==> src/rtl/present_pkg.sv <==
// Shared PRESENT constants: state geometry, inverse S-box table and
// the FSM state type used by the serialised substitution layers.
package present_pkg;

    localparam int STATE_W = 64;
    localparam int NIB_W   = 4;

    // Indexed by the input nibble; entry i is the inverse S-box output for i.
    localparam logic [NIB_W-1:0] INV_SBOX [16] = '{
        4'h5, 4'hE, 4'hF, 4'h8, 4'hC, 4'h1, 4'h2, 4'hD,
        4'hB, 4'h4, 4'h6, 4'h3, 4'h0, 4'h7, 4'h9, 4'hA
    };

    typedef enum logic [1:0] {
        IDLE = 2'd0,
        BUSY = 2'd1,
        DONE = 2'd2
    } fsm_t;

endpackage

==> src/rtl/present_inv_sbox.sv <==
// Single 4-bit PRESENT inverse S-box, purely combinational.
module present_inv_sbox
    import present_pkg::*;
(
    input  logic [NIB_W-1:0] din,
    output logic [NIB_W-1:0] dout
);

    always_comb begin
        dout = INV_SBOX[din];
    end

endmodule

==> src/rtl/present_inv_sbox_layer.sv <==
// Serialised PRESENT inverse substitution layer: NPC nibbles per cycle
// through a right-rotating 64-bit state register, valid/ready on both sides.
module present_inv_sbox_layer
    import present_pkg::*;
#(
    parameter int NPC = 1
) (
    input  logic               clk,
    input  logic               rst_n,
    input  logic               in_valid,
    output logic               in_ready,
    input  logic [STATE_W-1:0] in_state,
    output logic               out_valid,
    input  logic               out_ready,
    output logic [STATE_W-1:0] out_state,
    input  logic               scand,
    output logic               scanq
);

    localparam int NGRP  = 16 / NPC;
    localparam int GRP_W = (NGRP > 1) ? $clog2(NGRP) : 1;
    localparam int SUB_W = NIB_W * NPC;
    localparam logic [GRP_W-1:0] GRP_LAST = GRP_W'(NGRP - 1);

    generate
        if (!(NPC == 1 || NPC == 2 || NPC == 4 || NPC == 8 || NPC == 16)) begin : g_bad_npc
            $error("present_inv_sbox_layer: NPC must be 1, 2, 4, 8 or 16");
        end
    endgenerate

    fsm_t               fsm_reg, fsm_next;
    logic [STATE_W-1:0] state_reg, state_next;
    logic [GRP_W-1:0]   grp_reg, grp_next;
    logic               in_ready_reg, out_valid_reg;
    logic               scanq_reg;
    logic [SUB_W-1:0]   sub_group;
    logic [STATE_W-1:0] rotated;

    generate
        for (genvar gi = 0; gi < NPC; gi++) begin : g_sbox
            present_inv_sbox u_sbox (
                .din  (state_reg[NIB_W*gi +: NIB_W]),
                .dout (sub_group[NIB_W*gi +: NIB_W])
            );
        end

        // Substituted group re-enters at the top so NGRP rotations restore nibble order.
        if (NPC == 16) begin : g_rot_full
            assign rotated = sub_group;
        end else begin : g_rot_part
            assign rotated = {sub_group, state_reg[STATE_W-1:SUB_W]};
        end
    endgenerate

    always_comb begin
        fsm_next   = fsm_reg;
        state_next = state_reg;
        grp_next   = grp_reg;
        case (fsm_reg)
            IDLE: begin
                if (in_valid) begin
                    state_next = in_state;
                    grp_next   = '0;
                    fsm_next   = BUSY;
                end
            end
            BUSY: begin
                state_next = rotated;
                grp_next   = grp_reg + 1'b1;
                if (grp_reg == GRP_LAST) begin
                    fsm_next = DONE;
                end
            end
            DONE: begin
                if (out_ready) begin
                    fsm_next = IDLE;
                end
            end
            default: fsm_next = IDLE;
        endcase
    end

    // Handshake flags are registered from the next state so they track fsm_reg exactly.
    always_ff @(posedge clk or negedge rst_n) begin
        if (!rst_n) begin
            fsm_reg       <= IDLE;
            state_reg     <= '0;
            grp_reg       <= '0;
            in_ready_reg  <= 1'b1;
            out_valid_reg <= 1'b0;
        end else begin
            fsm_reg       <= fsm_next;
            state_reg     <= state_next;
            grp_reg       <= grp_next;
            in_ready_reg  <= (fsm_next == IDLE);
            out_valid_reg <= (fsm_next == DONE);
        end
    end

    always_ff @(posedge clk or negedge rst_n) begin
        if (!rst_n) begin
            scanq_reg <= 1'b0;
        end else begin
            scanq_reg <= scand;
        end
    end

    assign in_ready  = in_ready_reg;
    assign out_valid = out_valid_reg;
    assign out_state = state_reg;
    assign scanq     = scanq_reg;

endmodule
==> config.mk <==
export PLATFORM = asap7
export DESIGN_NAME = present_inv_sbox_layer
export DESIGN_NICKNAME = d
export VERILOG_FILES = /design/src/rtl/present_pkg.sv /design/src/rtl/present_inv_sbox.sv /design/src/rtl/present_inv_sbox_layer.sv
export SDC_FILE = /design/constraint.sdc
export NUM_CORES = 1
export LEC_CHECK = 0
export ABC_AREA = 1
export BUFFER_PORTS_ARGS = -buffer_cell BUFx2_ASAP7_75t_R
export CAP_MARGIN = 20
export CELL_PAD_IN_SITES_DETAIL_PLACEMENT = 1
export CELL_PAD_IN_SITES_GLOBAL_PLACEMENT = 2
export CORE_MARGIN = 0.5
export CORE_UTILIZATION = 34
export CORNER = BC
export DETAILED_ROUTE_END_ITERATION = 8
export HOLD_SLACK_MARGIN = 12.0
export PLACE_DENSITY = 0.89
export SYNTH_ARGS = -nofsm -noshare
export SYNTH_HDL_FRONTEND = slang
export SYNTH_HIERARCHICAL = 1
export SYNTH_MINIMUM_KEEP_SIZE = 0
export SYNTH_SLANG_ARGS = --single-unit
==> constraint.sdc <==
# times in ps, capacitances in fF
create_clock -name clk -period 187 [get_ports clk]
set_input_delay 18.7 -clock clk [delete_from_list [all_inputs] [get_ports clk]]
set_output_delay 18.7 -clock clk [all_outputs]
set_load 0.5 [all_outputs]
# Word level (Yosys, flattened, before mapping)
# Memory sizes are Yosys's and may differ from the RTL's.
# Cells that the tools add are included.
[word_totals]
ff_bits = 73
mem_bits_ro = 64
input_bits = 69
output_inout_bits = 67
memories = 1
[op_classes]
n_addsub = 1
n_lt_le_gt_ge = 1
n_eq_ne = 5
mux = 10
bitwise_logic = 1
reduce_logical = 4
[mem_list]
columns = ["name", "words", "width", "rd", "rd_ports_with_merged_regs", "wr", "line", "text"]
rows = [
  ["(no name shown)", 16, 4, 1, 0, 0, "present_inv_sbox.sv:10", "dout = INV_SBOX[din];"],
]
[op_table]
columns = ["cell", "count"]
rows = [
  ["64-bit case mux with 2 select lines", 1],
  ["64-bit 2-to-1 mux", 1],
  ["4-bit 2-to-1 mux", 3],
  ["4-bit case mux with 2 select lines", 1],
  ["2-bit 2-to-1 mux", 3],
  ["2-bit case mux with 3 select lines", 1],
  ["5-bit greater-or-equal comparator (second input constant)", 1],
  ["4-bit NOT with 5-bit output", 1],
  ["4-bit by 1-bit adder with 4-bit output (second input constant)", 1],
  ["2-bit == test (second input constant)", 2],
  ["4-bit == test (second input constant)", 1],
  ["2-bit logical NOT", 2],
  ["2-bit by 1-bit == test with 1-bit output (second input constant)", 1],
  ["2-bit inequality test (second input constant)", 1],
  ["2-bit AND reduction", 1],
  ["2-bit nonzero test", 1],
]

# Depth between registers and ports, before layout
# Gate-level depths: netlist (run 1).
[logic_depth]
ltp_word = 5
mapped_depth = 8
mapped_depth_nobuf = 7

# Cells and area by module
# The synthesis (run 1) kept the hierarchy.
[by_module_without_submodules]
columns = ["mod", "n_inst", "cells_per_inst", "area_per_inst_um2", "seq_area_each_um2"]
rows = [
  ["present_inv_sbox_layer", 1, 512, 64.983, 27.294],
  ["present_inv_sbox", 1, 28, 3.178, 0.000],
]

# Worst setup path after synthesis (run 1)
# OpenSTA, ideal clock, no wires.
[synth_path]
path_type = "flip-flop to flip-flop"
start = "reg fsm_reg[0]"
end = "reg state_reg[15] (netlist: out_state[15])"
setup_time_ps = 15.1
arrival_ps = 145.7
required_ps = 171.9
path_slack_ps = 26.2
path_stages_with_launch = 7
synth_period_minus_slack_ps = 160.8
path_cell_list = "DFFASRHQNx1 > BUFx6f > AOI21x1 > BUFx3 > BUFx2 > NAND2x1 > OAI21x1"
[synth_between]
elab_chain_len = 3
word_cells_on_any_way = 6
[synth_lines]
columns = ["element", "line", "text"]
rows = [
  ["start, declared", "present_inv_sbox_layer.sv:31", "fsm_t fsm_reg, fsm_next;"],
  ["start signal, assigned", "present_inv_sbox_layer.sv:92", "fsm_reg <= fsm_next;"],
  ["2-bit by 1-bit == test with 1-bit output or 2-bit logical NOT (tied branches)", "present_inv_sbox_layer.sv:59", "case (fsm_reg)"],
  ["2-bit nonzero test (no line) or 2-bit inequality test (tied branches)", "--", ""],
  ["2-bit AND reduction (no line)", "--", ""],
  ["end signal, assigned", "present_inv_sbox_layer.sv:93", "state_reg <= state_next;"],
  ["end, declared", "present_inv_sbox_layer.sv:32", "logic [STATE_W-1:0] state_reg, state_next;"],
]
# Parallel ways exist; a longest one is shown, timed or not.
# A chain may end at the register's enable or synchronous reset.

# Worst setup path in the final report (run 1)
[layout_path]
start = "reg fsm_reg[0]"
end = "reg grp_reg[0]"
[layout_between]
elab_chain_len = 3
word_cells_on_any_way = 6
[layout_lines]
columns = ["element", "line", "text"]
rows = [
  ["2-bit by 1-bit == test with 1-bit output or 2-bit logical NOT (tied branches)", "present_inv_sbox_layer.sv:59", ""],
  ["2-bit nonzero test (no line) or 2-bit inequality test (tied branches)", "--", ""],
  ["2-bit AND reduction (no line)", "--", ""],
  ["end signal, assigned", "present_inv_sbox_layer.sv:94", "grp_reg <= grp_next;"],
  ["end, declared", "present_inv_sbox_layer.sv:33", "logic [GRP_W-1:0] grp_reg, grp_next;"],
]
# Parallel ways exist; a longest one is shown, timed or not.

==> out/results.txt, run 1 <==
Entering global routing, the biggest net connects 67 pins. The pre-antenna-repair detailed-routing pass consisted of 5 iterations. The via density per instance was 5.57; the overflow left after global routing was 0.

Among cell families on the critical path, the largest total delay comes from flip-flops. In the routed design, unresolved DRC markers number 0. Ranked by total cell area, the synthesized netlist is headed by DFFASRHQNx1_ASAP7_75t_R 40%, NAND2x1_ASAP7_75t_R 25%, OAI21x1_ASAP7_75t_R 13%. Counting distinct cell types in the post-synthesis netlist gives 24.

The first global-routing pass estimated 2840 um of wire. The tools report the number of vias in the routed layout as 5896. Data on the critical path arrives at its endpoint at 213 ps. The synthesized netlist devotes 0% of its cell area to adder and majority cells. The combined buffer and inverter count along the critical path came out at 1. Total count of hold-check failures in the final report: 0.

The final clock skew came out at 3.47 ps. The worst-case IR drop observed on VDD is 13500 uV. The share of the Yosys chip area taken by registers is 40.0%. The type of the worst setup path is flop to flop. The highest fanout seen on the critical path came out at 66. For the wire length after detailed routing, the log shows 1760 um. The tools report the post-detailed-placement half-perimeter wirelength as 1100 um. CTS saw 72 sinks.

The kind of end point of the critical path was a flop. The register with the most flip-flops in the layout has 64 of them. The tightest slew margin relative to the limit came out at 68.8%. The start point of the worst hold path was out_ready.

Critical-path cell with the highest stage delay: DFFASRHQNx1_ASAP7_75t_R. The clock root buffer is BUFx4_ASAP7_75t_R. The core region is 198 um2. The async set-reset flop share out of synthesis was 100%; the maximum clock frequency was 5.58 GHz. The instance count of the mapped netlist came out at 540. The worst register-to-register path begins at fsm_reg[0]. The share of the synthesized netlist area taken by xor and xnor gates was 1.24%; the final cell count without fillers was 1058.

The number of cells traversed by the worst register-to-register path came out at 4. Routability-driven placement finished with a final weighted congestion of 0.545. The post-route netlist has 40.5% of its cells at a drive strength greater than 1. Walking the worst path, the cells encountered are AOI21x1 -> BUFx24 -> NOR2x1 -> AO21x1. The power per cell area works out to 50700 nW/um2. The setup check on the worst reg-to-reg path leaves a slack of 8 ps.

The die covers 230 um2. Worst path required time: 220 ps. In this run the worst setup path begins at fsm_reg[0]. The synthesized design contains 72 register bits. The sum of negative setup slack came out at 0 ps. The clock-pin slew of the registers on the worst-case setup and hold paths was 17 ps; the leakage power figure was 53.6 nW. The flow ran to the end, and the final reports show no timing, DRC or antenna violations. For this run, the slowest stage of the critical path takes 57 ps.

The H-tree was split into 3 levels. Port buffering added 135 buffers. The largest total area in the synthesized netlist belongs to DFFASRHQNx1_ASAP7_75t_R. The fraction of the mapped netlist area in simple logic gates was 35.4%; the cell row count was 52. In this run, the number of DRC markers left after iteration 0 of detailed routing was 108.

Among all cell types in the netlist, the one instantiated most often is NAND2x1_ASAP7_75t_R. Measured along the x axis, the die boundary spans 15.2 um. The detail route stage leaves a number of antenna-violating nets equal to 0. The worst setup path is launched from a flop. Global routing consumed, over all layers together, 9.61% of the routing resources. After layout, the worst path uses 95.9% of the clock period. Along the worst hold path, the cell count comes to 6. The tools report the number of post-CTS setup repair buffers as 0. TritonCTS created 9 clock buffers.

The clock insertion delay at the later pin of the skew report is 47 ps. The worst hold path belongs to the class input pin to flop. The clock period could shrink to 179 ps. By area, the combinational part of the netlist is dominated by simple AND/OR/NAND/NOR gates. Summed over its instances, the top area cell type makes up 40.0% of the synthesized netlist area. The repair_antennas step left the layout with diodes totalling 0.

For the initial cell density of the core, the log shows 34.4%. The endpoint of the worst-slack reg-to-reg timing path is grp_reg[0]. The top-level I/O count is 136, and the number of global-route vias before repair is 6010.

TritonCTS built the clock tree. During synthesis, Yosys emitted a total of 33 warnings. For this run, the post-layout net count is 1018.

By count the netlist is led by 194 x NAND2x1_ASAP7_75t_R, 74 x OAI21x1_ASAP7_75t_R, 73 x INVx1_ASAP7_75t_R. For hold timing, the worst endpoint is fsm_reg[1]. The mapped netlist covers 68.2 um2. The tool flagged a number of max-cap violations equal to 0. The average instance in the mapped netlist occupies 0.126 um2.

In this run the vertical extent of the chip is 15.2 um. Dividing the detail-routed wire length by the instance count gives 1.66 um. Counting along the longest clock path gives a buffer depth of 2.

Setup violations remaining at the end of the flow were counted as 0. In the synthesized netlist the dominant register cell turns out to be DFFASRHQNx1_ASAP7_75t_R. The final-report max-slew violation count was 0. Setup repair after global routing left no endpoint under its margin.

Cell count after placement: 840. The area growth from synthesis to layout is 47.4%. At the pin with the least slew margin, the transition time is 99.8 ps.

The complex-gate fraction of the synthesized area is 14.0%.
stage by stage:
stage,util [%],setup WS [ps],hold slack [ps],power (mW),instance area [um2]
after floorplan,-,26.2,-7.09,3.83,71.3
after global placement,42.5,22.3,20.3,4.42,84.1
after detailed placement,42.5,19.4,20.1,4.46,84.1
after CTS,49.7,11.8,-16.5,5.07,98.3
after global routing,50.8,1.26,13.3,5.33,100
final,50.8,7.74,15.9,5.10,100
logic make-up (layout without fill, tap and decap cells):
| family | after synthesis | after routing |
|---|---|---|
| other | 1 | 72 |
| AOI/OAI and AO/OA | 82 | 82 |
| xor gates and xnor gates | 5 | 5 |
| DFF | 72 | 72 |
| and+or+nand+nor | 272 | 272 |
| buffers and inverters | 108 | 451 |
how the worst max path moves through the flow:
stage / end / slack (ps) / depth (start not counted)
final: grp_reg[0] / 8 / 4
after global routing: grp_reg[0] / 1 / 4
after CTS: out_state[2] / 12 / 3
after detailed placement: out_state[59] / 19 / 6
after global placement: out_state[58] / 22 / 6
after floorplan: out_state[15] / 26 / 6
repair_timing:
action / CTS / global route
hold buffers: 172 / 30
gates resized for setup: 0 / 0
setup endpoints to repair: 0 / 0
endpoints found under the hold margin: 88 / 62
power breakdown:
group          switching (mW)  leakage, nW  internal [mW]  total [mW]
registers               0.231         8.57           1.10        1.33
clock network           0.205         1.23          0.189       0.394
logic                    1.91         43.8           1.46        3.37
final cells by class:
class	instances	area, um2
Sequential cell	72	27.3
Tap cell	104	3.03
Fill cell	1517	97.4
Inverter	77	3.44
Clock inverter	2	0.160
Timing Repair Buffer	358	27.4
Clock buffer	14	1.49
Multi-Input combinational cell	359	34.5
Tie cell	72	3.15
layer usage:
metal  GRT usage [%]  routed length, um  vias up  part of all wire, %
M6                 0                  0        0                    0
M7                 0                  0        -                    0
M1                 -                  -     2340                    -
M4              2.06                117       82                  6.7
M3              21.0                946      270                   54
M2              20.7                634     3204                   36
M5              2.81                 57        0                  3.2
worst reg2reg max path: stages, from the launching register on:
cell and delay (ps):
DFFASRHQNx1_ASAP7_75t_R 57, AOI21x1_ASAP7_75t_R 23, BUFx24_ASAP7_75t_R 29, NOR2x1_ASAP7_75t_R 43, AO21x1_ASAP7_75t_R 14
layout by cell type, fill, tap and decap left out:
cell type and count:
AND2x2_ASAP7_75t_R 3, AO21x1_ASAP7_75t_R 1, AOI21x1_ASAP7_75t_R 6, BUFx2_ASAP7_75t_R 340, BUFx24_ASAP7_75t_R 1, BUFx3_ASAP7_75t_R 9
BUFx4_ASAP7_75t_R 9, BUFx6f_ASAP7_75t_R 11, BUFx8_ASAP7_75t_R 2, DFFASRHQNx1_ASAP7_75t_R 72, INVx1_ASAP7_75t_R 73, INVx2_ASAP7_75t_R 3
INVx3_ASAP7_75t_R 2, INVx4_ASAP7_75t_R 1, NAND2x1_ASAP7_75t_R 194, NAND2x2_ASAP7_75t_R 1, NAND3x1_ASAP7_75t_R 1, NOR2x1_ASAP7_75t_R 70
NOR2x2_ASAP7_75t_R 2, NOR3x1_ASAP7_75t_R 1, OAI21x1_ASAP7_75t_R 74, OAI22x1_ASAP7_75t_R 1, TIEHIx1_ASAP7_75t_R 72, XNOR2x1_ASAP7_75t_R 1
XNOR2x2_ASAP7_75t_R 1, XOR2x1_ASAP7_75t_R 2, XOR2x2_ASAP7_75t_R 1
Note: power is estimated with default switching activity, not from simulation.
==> inputs of run 2 (changes only) <==
CORE_MARGIN = unset   (was 0.5)
CORE_UTILIZATION = 30   (was 34)
PLACE_DENSITY = 0.83   (was 0.89)
SYNTH_HIERARCHICAL = unset   (was 1)
SYNTH_MINIMUM_KEEP_SIZE = unset   (was 0)
==> out/results.txt, run 2 <==
Number of vias in the routed layout: 5283 (was 5896). The number of cells on the worst hold path is 5 (was 6), and the final critical-path required period is 181 ps (was 179 ps). The complex-gate fraction of the synthesized area was 22.6% (was 14.0%). The run gives 0 (unchanged) as the final-report max-slew violation count.

The clock insertion delay at the later pin of the skew report is 46 ps (was 47 ps), and the post-detailed-placement half-perimeter wirelength is 1140 um (was 1100 um). The worst vdd rail ir drop came out at 10500 uV (was 13500 uV). The flip-flop and latch count after synthesis was 72 (unchanged); the overflow left after global routing was 0 (unchanged). For the DRC violation total after the first TritonRoute iteration, the log shows 88 (was 108).

The wire length after detailed routing was 1660 um (was 1760 um); the final core area utilization was 45.2% (was 50.8%). The combined buffer and inverter count along the critical path is 3 (was 1), and the count of port buffers added during placement is 135 (unchanged). The post-synthesis instance area is 59.7 um2 (was 68.2 um2).

Element type at the critical path start: a flop (unchanged). The area of the multi-input gates came out at 26.8 um2 (was 34.5 um2). Cell with the most instances after synthesis: AO21x1_ASAP7_75t_R (was NAND2x1_ASAP7_75t_R).

The tools report the worst path required time as 220 ps (about the same). The type of the worst setup path is flop to flop (unchanged). The run gives 0 ps (unchanged) as the sum of negative setup slack. The clock-pin slew of the registers on the worst-case setup and hold paths was 17 ps (about the same). Maximum number of buffers from clock root to sink: 2 (unchanged).

The flip-flop count of the largest register, all copies and words added works out to 64 (unchanged). The global-route wire length before repair was 2680 um (was 2840 um); the critical path arrival was 214 ps (was 213 ps). The pin count of the biggest net entering global routing is 36 (was 67).

Setup repair after global routing left no endpoint under its margin. Instance count of the mapped netlist: 469 (was 540). Top post-synthesis cells by count: 127 x AO21x1_ASAP7_75t_R, 72 x DFFASRHQNx1_ASAP7_75t_R, 71 x INVx1_ASAP7_75t_R (was 194 x NAND2x1_ASAP7_75t_R, 74 x OAI21x1_ASAP7_75t_R, 73 x INVx1_ASAP7_75t_R). For the cell row count, the log shows 51 (was 52). The tools report the tightest slew margin relative to the limit as 72.3% (was 68.8%). The run gives 8.01% (was 9.61%) as the global routing usage summed across all routing layers. The cell count along the critical path works out to 7 (was 4).

For the post-route DRC violation count, the log shows 0 (unchanged). The kind of end point of the critical path is a flop (unchanged). Critical-path cell with the highest stage delay: DFFASRHQNx1_ASAP7_75t_R (unchanged). The run finished with clean final reports. Share of the synthesized netlist area taken by xor and xnor gates: 1.08% (was 1.24%). Most common cell after layout, fill and taps aside: BUFx2_ASAP7_75t_R (unchanged). The cell type group with the largest total delay on the critical path was buffers and inverters (was flip-flops). The run gives 5.52 GHz (was 5.58 GHz) as the maximum clock frequency. The tools report the number of fill cells in the layout as 1394 (was 1517). The clock root buffer was BUFx4_ASAP7_75t_R (unchanged). Layout cell share with drive strength beyond 1: 46.3% (was 40.5%). The area share of fa/ha/maj cells after synthesis is 0% (unchanged). Most frequent cells in the layout: 278 x BUFx2_ASAP7_75t_R, 127 x AO21x1_ASAP7_75t_R, 72 x DFFASRHQNx1_ASAP7_75t_R, 72 x TIEHIx1_ASAP7_75t_R, 71 x INVx1_ASAP7_75t_R (was 340 x BUFx2_ASAP7_75t_R, 194 x NAND2x1_ASAP7_75t_R, 74 x OAI21x1_ASAP7_75t_R). The tools report the sink count of the clock tree as 72 (unchanged). The largest family of logic cells by synthesized area is compound AO/OA/AOI/OAI gates (was simple AND/OR/NAND/NOR gates).

The number of nets at the end of the flow came out at 886 (was 1018). The primary flip-flop cell chosen by synthesis mapping was DFFASRHQNx1_ASAP7_75t_R (unchanged). The proportion of netlist area held by the largest area contributor is 45.7% (was 40.0%), and the die height is 16.1 um (was 15.2 um). The reported max-cap violation count came out at 0 (unchanged). The power per cell area was 49600 nW/um2 (was 50700 nW/um2). The share of synthesized area occupied by flip-flops and latches came out at 45.7% (was 40.0%). The overall die width is 16.1 um (was 15.2 um), and the final weighted congestion in routability-driven placement is 0.554 (was 0.545).

The run gives 30.9% (was 34.4%) as the initial cell density of the core. The final number of setup-violating endpoints was 0 (unchanged); the worst-margin pin slew was 88.5 ps (was 99.8 ps). The run gives 136 (unchanged) as the top-level I/O count. The core region area was 193 um2 (was 198 um2); the synthesized area divided by synthesized cell count was 0.127 um2 (was 0.126 um2).

Sequential cell area: 27.3 um2 (unchanged). The CTS buffer count is 9 (unchanged). The tools report the number of global-route vias before repair as 5474 (was 6010). The run gives 6 ps (was 8 ps) as the reg2reg setup slack. The largest area contributor in the synthesized netlist is DFFASRHQNx1_ASAP7_75t_R (unchanged).

The run gives 18.1 ps (was 15.9 ps) as the worst hold margin. The logs give 0 (unchanged) for the count of nets left with antenna violations after detail routing and 4.33 mW (was 5.10 mW) for the total chip power. Area contributors post-synth: DFFASRHQNx1_ASAP7_75t_R 46%, AO21x1_ASAP7_75t_R 19%, NOR2x1_ASAP7_75t_R 9.8% (was DFFASRHQNx1_ASAP7_75t_R 40%, NAND2x1_ASAP7_75t_R 25%, OAI21x1_ASAP7_75t_R 13%).

TritonCTS built the clock tree. The highest fanout seen on the critical path is 24 (was 66). The tools report the number of levels in the clock H-tree as 3 (unchanged).

The wire length per cell was 1.80 um (was 1.66 um). Type of the most critical hold path: input pin to flop (unchanged). The leakage power figure is 43.4 nW (was 53.6 nW), and the layout overhead on the synthesized area is 46.4% (was 47.4%).

The portion of the clock cycle consumed by the worst path in the final layout works out to 96.9% (was 95.9%). The fraction of the mapped netlist area in simple logic gates is 21.2% (was 35.4%), and the area of the die is 259 um2 (was 230 um2). The number of cells traversed by the worst register-to-register path is 7 (was 4). The async set-reset flop share out of synthesis is 100% (unchanged), and the final clock skew is 2.24 ps (was 3.47 ps). The antenna diode instance count is 0 (unchanged). For the total number of yosys warnings, the log shows 1 (was 33).

Critical path's largest stage delay: 47 ps (was 57 ps). The tools report the smallest setup slack after layout as 5.81 ps (was 7.74 ps). The logs give 0 (unchanged) for the total count of hold-check failures in the final report and 21 (was 24) for the unique cell type count in the Yosys netlist.

The worst setup timing slack at the placement stage is 10.3 ps (was 19.4 ps). The via density per instance came out at 5.73 (was 5.57). The number of search-and-repair iterations in the first detailed-routing pass is 2 (was 5).

List of cells traversed by the critical path: INVx2 -> NAND2x2 -> BUFx6f -> BUFx6f -> NOR2x1 -> AO21x1 -> AO21x1 (was AOI21x1 -> BUFx24 -> NOR2x1 -> AO21x1).
[run 2: changes by cell type after synthesis, sizes merged, moves of 2 or more]
cell / previous run / this run
NAND2: 195 / 10
AO21: 1 / 127
OAI21: 74 / 10
AND2: 3 / 62
NOR2: 72 / 68
BUF: 31 / 28
INV: 77 / 74
AND3: 0 / 2
AOI21: 6 / 8
[run 2: what timing repair did]
action                                 in CTS  in global routing
gates resized for setup                     0                  1
endpoints found under the hold margin      92                  0
setup endpoints to repair                   0                  1
setup buffers                               0                  0
hold buffers                              141                  0
[run 2: report_power, final]
group	internal, mW	total (mW)	switching (mW)
clock	0.200	0.393	0.193
combinational	1.39	2.67	1.27
sequential	1.03	1.27	0.235
total	2.62	4.33	1.70
[run 2: worst min-delay path, delay by kind of cell]
kind                   cells  cell delay, ps
buffers and inverters      5              59
[run 2: final cells by class]
class / count / area share, %
tap: 102 / 3.41
inverter: 74 / 3.79
clock buffer: 14 / 1.82
timing repair buffer: 294 / 25.5
tie: 72 / 3.61
multi-input combinational: 294 / 30.6
sequential: 72 / 31.3
[run 2: worst paths after layout]
path                          startpoint            end
max in group asynchronous          rst_n  out_state[59]
max reg2reg                   fsm_reg[0]  out_state[15]
min in group asynchronous          rst_n       in_ready
min reg2reg                out_state[61]  out_state[61]
min                                scand          scanq
max                           fsm_reg[0]  out_state[15]
[run 2: through the flow]
stage | instances | instance area, um2
after detailed placement | 767 | 75.4
final | 922 | 87.3
after global routing | 922 | 87.3
after global placement | 767 | 75.4
after floorplan | 540 | 62.8
after CTS | 922 | 87.3
[run 2: logic make-up (layout without fill, tap and decap cells)]
logic type / Yosys count / after routing
and+or+nand+nor: 143 / 143
AOI/OAI and AO/OA: 147 / 147
xor gates and xnor gates: 4 / 4
other: 1 / 72
DFF: 72 / 72
buffers and inverters: 102 / 382
[run 2: routing by layer]
| metal | vias up | routed length, um | global-route usage, % |
|---|---|---|---|
| M5 | 0 | 59 | 2.25 |
| M1 | 2080 | - | - |
| M6 | 0 | 0 | 0 |
| M2 | 2872 | 668 | 17.7 |
| M3 | 272 | 794 | 16.3 |
| M7 | - | 0 | 0 |
| M4 | 59 | 139 | 2.88 |
==> inputs of run 3 (changes only) <==
ABC_AREA = unset   (was 1)
PLACE_DENSITY = 0.81   (was 0.83)
==> out/results.txt, run 3 <==
The instance count of the mapped netlist was 457 (was 469); the async set-reset flop share out of synthesis was 100% (unchanged). TritonCTS built the clock tree. The portion of the clock cycle consumed by the worst path in the final layout was 93.7% (was 96.9%); the sink count of the clock tree was 72 (unchanged).

The run gives 149 um (was 139 um) as the total length of routed M4 wires. The layout cell share with drive strength beyond 1 was 43.1% (was 46.3%); the tightest slew margin relative to the limit was 71.9% (was 72.3%). The wire length after detailed routing was 1750 um (was 1660 um). The tools report the maximum clock frequency as 5.70 GHz (was 5.52 GHz). The area of the die was 267 um2 (was 259 um2); the final-report max-slew violation count was 0 (unchanged). The worst vdd rail ir drop was 9840 uV (was 10500 uV); the cell row count was 52 (was 51). The run gives 55 (was 36) as the pin count of the biggest net entering global routing.

The cell with the most instances after synthesis was DFFASRHQNx1_ASAP7_75t_R (was AO21x1_ASAP7_75t_R). The unique cell type count in the Yosys netlist was 30 (was 21). The antenna diode instance count came out at 0 (unchanged). The run gives 0 (unchanged) as the total count of hold-check failures in the final report. The run gives 168 ps (was 220 ps) as the worst path required time. The reported max-cap violation count was 0 (unchanged). The logs give 0.540 (was 0.554) for the final weighted congestion in routability-driven placement and 42.8% (was 45.2%) for the final core area utilization. The via density per instance is 6.44 (was 5.73), and the number of nets at the end of the flow is 822 (was 886). Setup repair after global routing left no endpoint under its margin. The count of port buffers added during placement was 135 (unchanged). The flip-flop count of the largest register, all copies and words added works out to 64 (unchanged). Most frequent cells in the layout: 238 x BUFx2_ASAP7_75t_R, 72 x DFFASRHQNx1_ASAP7_75t_R, 72 x TIEHIx1_ASAP7_75t_R (was 278 x BUFx2_ASAP7_75t_R, 127 x AO21x1_ASAP7_75t_R, 72 x DFFASRHQNx1_ASAP7_75t_R, 72 x TIEHIx1_ASAP7_75t_R, 71 x INVx1_ASAP7_75t_R). The final clock skew came out at 2.76 ps (was 2.24 ps). Primary flip-flop cell chosen by synthesis mapping: DFFASRHQNx1_ASAP7_75t_R (unchanged). The wire length on M3 is 832 um (was 794 um), and the worst-margin pin slew is 89.9 ps (was 88.5 ps). The worst hold margin is 12.5 ps (was 18.1 ps), and the DRC violation total after the first TritonRoute iteration is 149 (was 88). The global routing usage summed across all routing layers is 8.10% (was 8.01%). The die height is 16.3 um (was 16.1 um). The flow ran to the end, and the final reports show no timing, DRC or antenna violations.

Top post-synthesis cells by count: 72 x DFFASRHQNx1_ASAP7_75t_R, 70 x INVx1_ASAP7_75t_R, 63 x AND3x1_ASAP7_75t_R (was 127 x AO21x1_ASAP7_75t_R, 72 x DFFASRHQNx1_ASAP7_75t_R, 71 x INVx1_ASAP7_75t_R). The synthesized area divided by synthesized cell count is 0.135 um2 (was 0.127 um2), and the proportion of netlist area held by the largest area contributor is 44.3% (was 45.7%). Post-detailed-placement half-perimeter wirelength: 1210 um (was 1140 um). The overall die width is 16.3 um (was 16.1 um).

The number of global-route vias before repair is 5516 (was 5474). The final number of setup-violating endpoints was 0 (unchanged). The tools report the core region area as 200 um2 (was 193 um2).

The type of the most critical hold path is input pin to async pin (was input pin to flop). The highest fanout seen on the critical path is 9 (was 24), and the layout overhead on the synthesized area is 39.1% (was 46.4%). The tools report the clock insertion delay at the later pin of the skew report as 47 ps (was 46 ps). Flip-flop and latch count after synthesis: 72 (unchanged). The power per cell area works out to 44800 nW/um2 (was 49600 nW/um2). The sum of negative setup slack is 0 ps (unchanged), and the initial cell density of the core is 30.8% (was 30.9%). The number of levels in the clock H-tree was 3 (unchanged); the number of search-and-repair iterations in the first detailed-routing pass was 5 (was 2). Area contributors post-synth: DFFASRHQNx1_ASAP7_75t_R 44%, AND3x1_ASAP7_75t_R 8.9%, AO221x1_ASAP7_75t_R 6.9% (was DFFASRHQNx1_ASAP7_75t_R 46%, AO21x1_ASAP7_75t_R 19%, NOR2x1_ASAP7_75t_R 9.8%). The type of the worst setup path is flop to output port (was flop to flop).

The post-route DRC violation count is 0 (unchanged), and the detailed-routing wirelength on M2 is 701 um (was 668 um). The logs give 61.6 um2 (was 59.7 um2) for the post-synthesis instance area and 5547 (was 5283) for the number of vias in the routed layout. Most common cell after layout, fill and taps aside: BUFx2_ASAP7_75t_R (unchanged). The global-route wire length before repair was 2780 um (was 2680 um). Final critical-path required period: 175 ps (was 181 ps). The maximum number of buffers from clock root to sink is 2 (unchanged), and the clock-pin slew of the registers on the worst-case setup and hold paths is 18 ps (was 17 ps). The overflow left after global routing was 0 (unchanged); the count of nets left with antenna violations after detail routing was 0 (unchanged). The total number of yosys warnings is 1 (unchanged).

The kind of end point of the critical path is an output port (was a flop). The critical path arrival was 157 ps (was 214 ps). The logs give 0 (unchanged) for the number of resized instances in the post-cts repair step and 44.3% (was 45.7%) for the share of synthesized area occupied by flip-flops and latches. Largest area contributor in the synthesized netlist: DFFASRHQNx1_ASAP7_75t_R (unchanged). For the leakage power figure, the log shows 40.3 nW (was 43.4 nW).

The element type at the critical path start was a flop (unchanged). Clock root buffer: BUFx4_ASAP7_75t_R (unchanged). Total chip power: 3.84 mW (was 4.33 mW). Wire length per cell: 2.03 um (was 1.80 um). For the CTS buffer count, the log shows 9 (unchanged). The tools report the top-level I/O count as 136 (unchanged).
## run 3: cell types whose count changed after synthesis, moves of 7 or more
cell,delta
BUFx3_ASAP7_75t_R,+8
AO221x1_ASAP7_75t_R,+29
OAI21x1_ASAP7_75t_R,-7
NOR2x1_ASAP7_75t_R,-30
OA21x2_ASAP7_75t_R,+39
AO22x1_ASAP7_75t_R,+29
AND3x1_ASAP7_75t_R,+61
AO21x1_ASAP7_75t_R,-88
BUFx2_ASAP7_75t_R,+9
AND2x2_ASAP7_75t_R,-57
## run 3: path summary, 6_finish.rpt
check | startpoint | end | slack [ps] | cells past startpoint
worst max-delay path | out_state[0] | out_state[0] | 12 | 2
max in group asynchronous | rst_n | in_ready | 120 | 4
min in group clk | scand | scanq | 16 | 5
worst max register to register | fsm_reg[0] | out_state[44] | 14 | 4
worst min register to register | grp_reg[3] | grp_reg[3] | 44 | 1
worst min-delay path | rst_n | out_state[36] | 12 | 4
## run 3: report_power, final
group | internal [mW] | leakage, nW | switching, mW
registers | 1.01 | 8.31 | 0.207
clock network | 0.239 | 1.59 | 0.216
logic | 1.21 | 30.4 | 0.962
total | 2.46 | 40.3 | 1.38
## run 3: timing repair
action                                  in CTS  in global routing
setup buffers                                2                  0
endpoints found under the setup margin       1                  0
hold buffers                               102                  0
hold endpoints to repair                    89                  0
## run 3: cell type report
cell class | instances | area [um2]
fill | 1383 | 114
multi-input combinational | 269 | 27.7
sequential | 72 | 27.3
timing repair buffer | 256 | 19.3
inverter | 73 | 3.25
tie | 72 | 3.15
tap | 104 | 3.03
clock buffer | 13 | 1.69
clock inverter | 3 | 0.248
## run 3: kinds of logic (layout without fill, tap and decap cells)
group	Yosys count	after routing	share of synthesized area, %
buf+inv	115	345	10.7
simple gates	119	119	17.1
flops	72	72	44.3
xor+xnor	2	2	0.520
other cells	1	72	0.0710
compound gates	148	148	27.4
## run 3: stage by stage
step	cells	setup slack [ps]	area, um2
CTS	862	9.75	85.7
global placement	742	26.0	76.2
finish	862	11.7	85.7
detailed placement	742	24.5	76.2
floorplan	528	39.1	64.7
global route	862	2.69	85.7
## run 3: critical path, stage by stage, from the launching register on
cell	delay, ps
DFFASRHQNx1_ASAP7_75t_R	65
INVx1_ASAP7_75t_R	25
BUFx2_ASAP7_75t_R	18
## run 3: routing by layer
layer	up-vias	global-route usage [%]	part of all wire (%)
M2	3086	18.1	40
M6	0	0	0
M7	-	0	0
M5	0	2.65	3.8
M3	297	16.1	48
M4	70	2.67	8.5
M1	2094	-	-
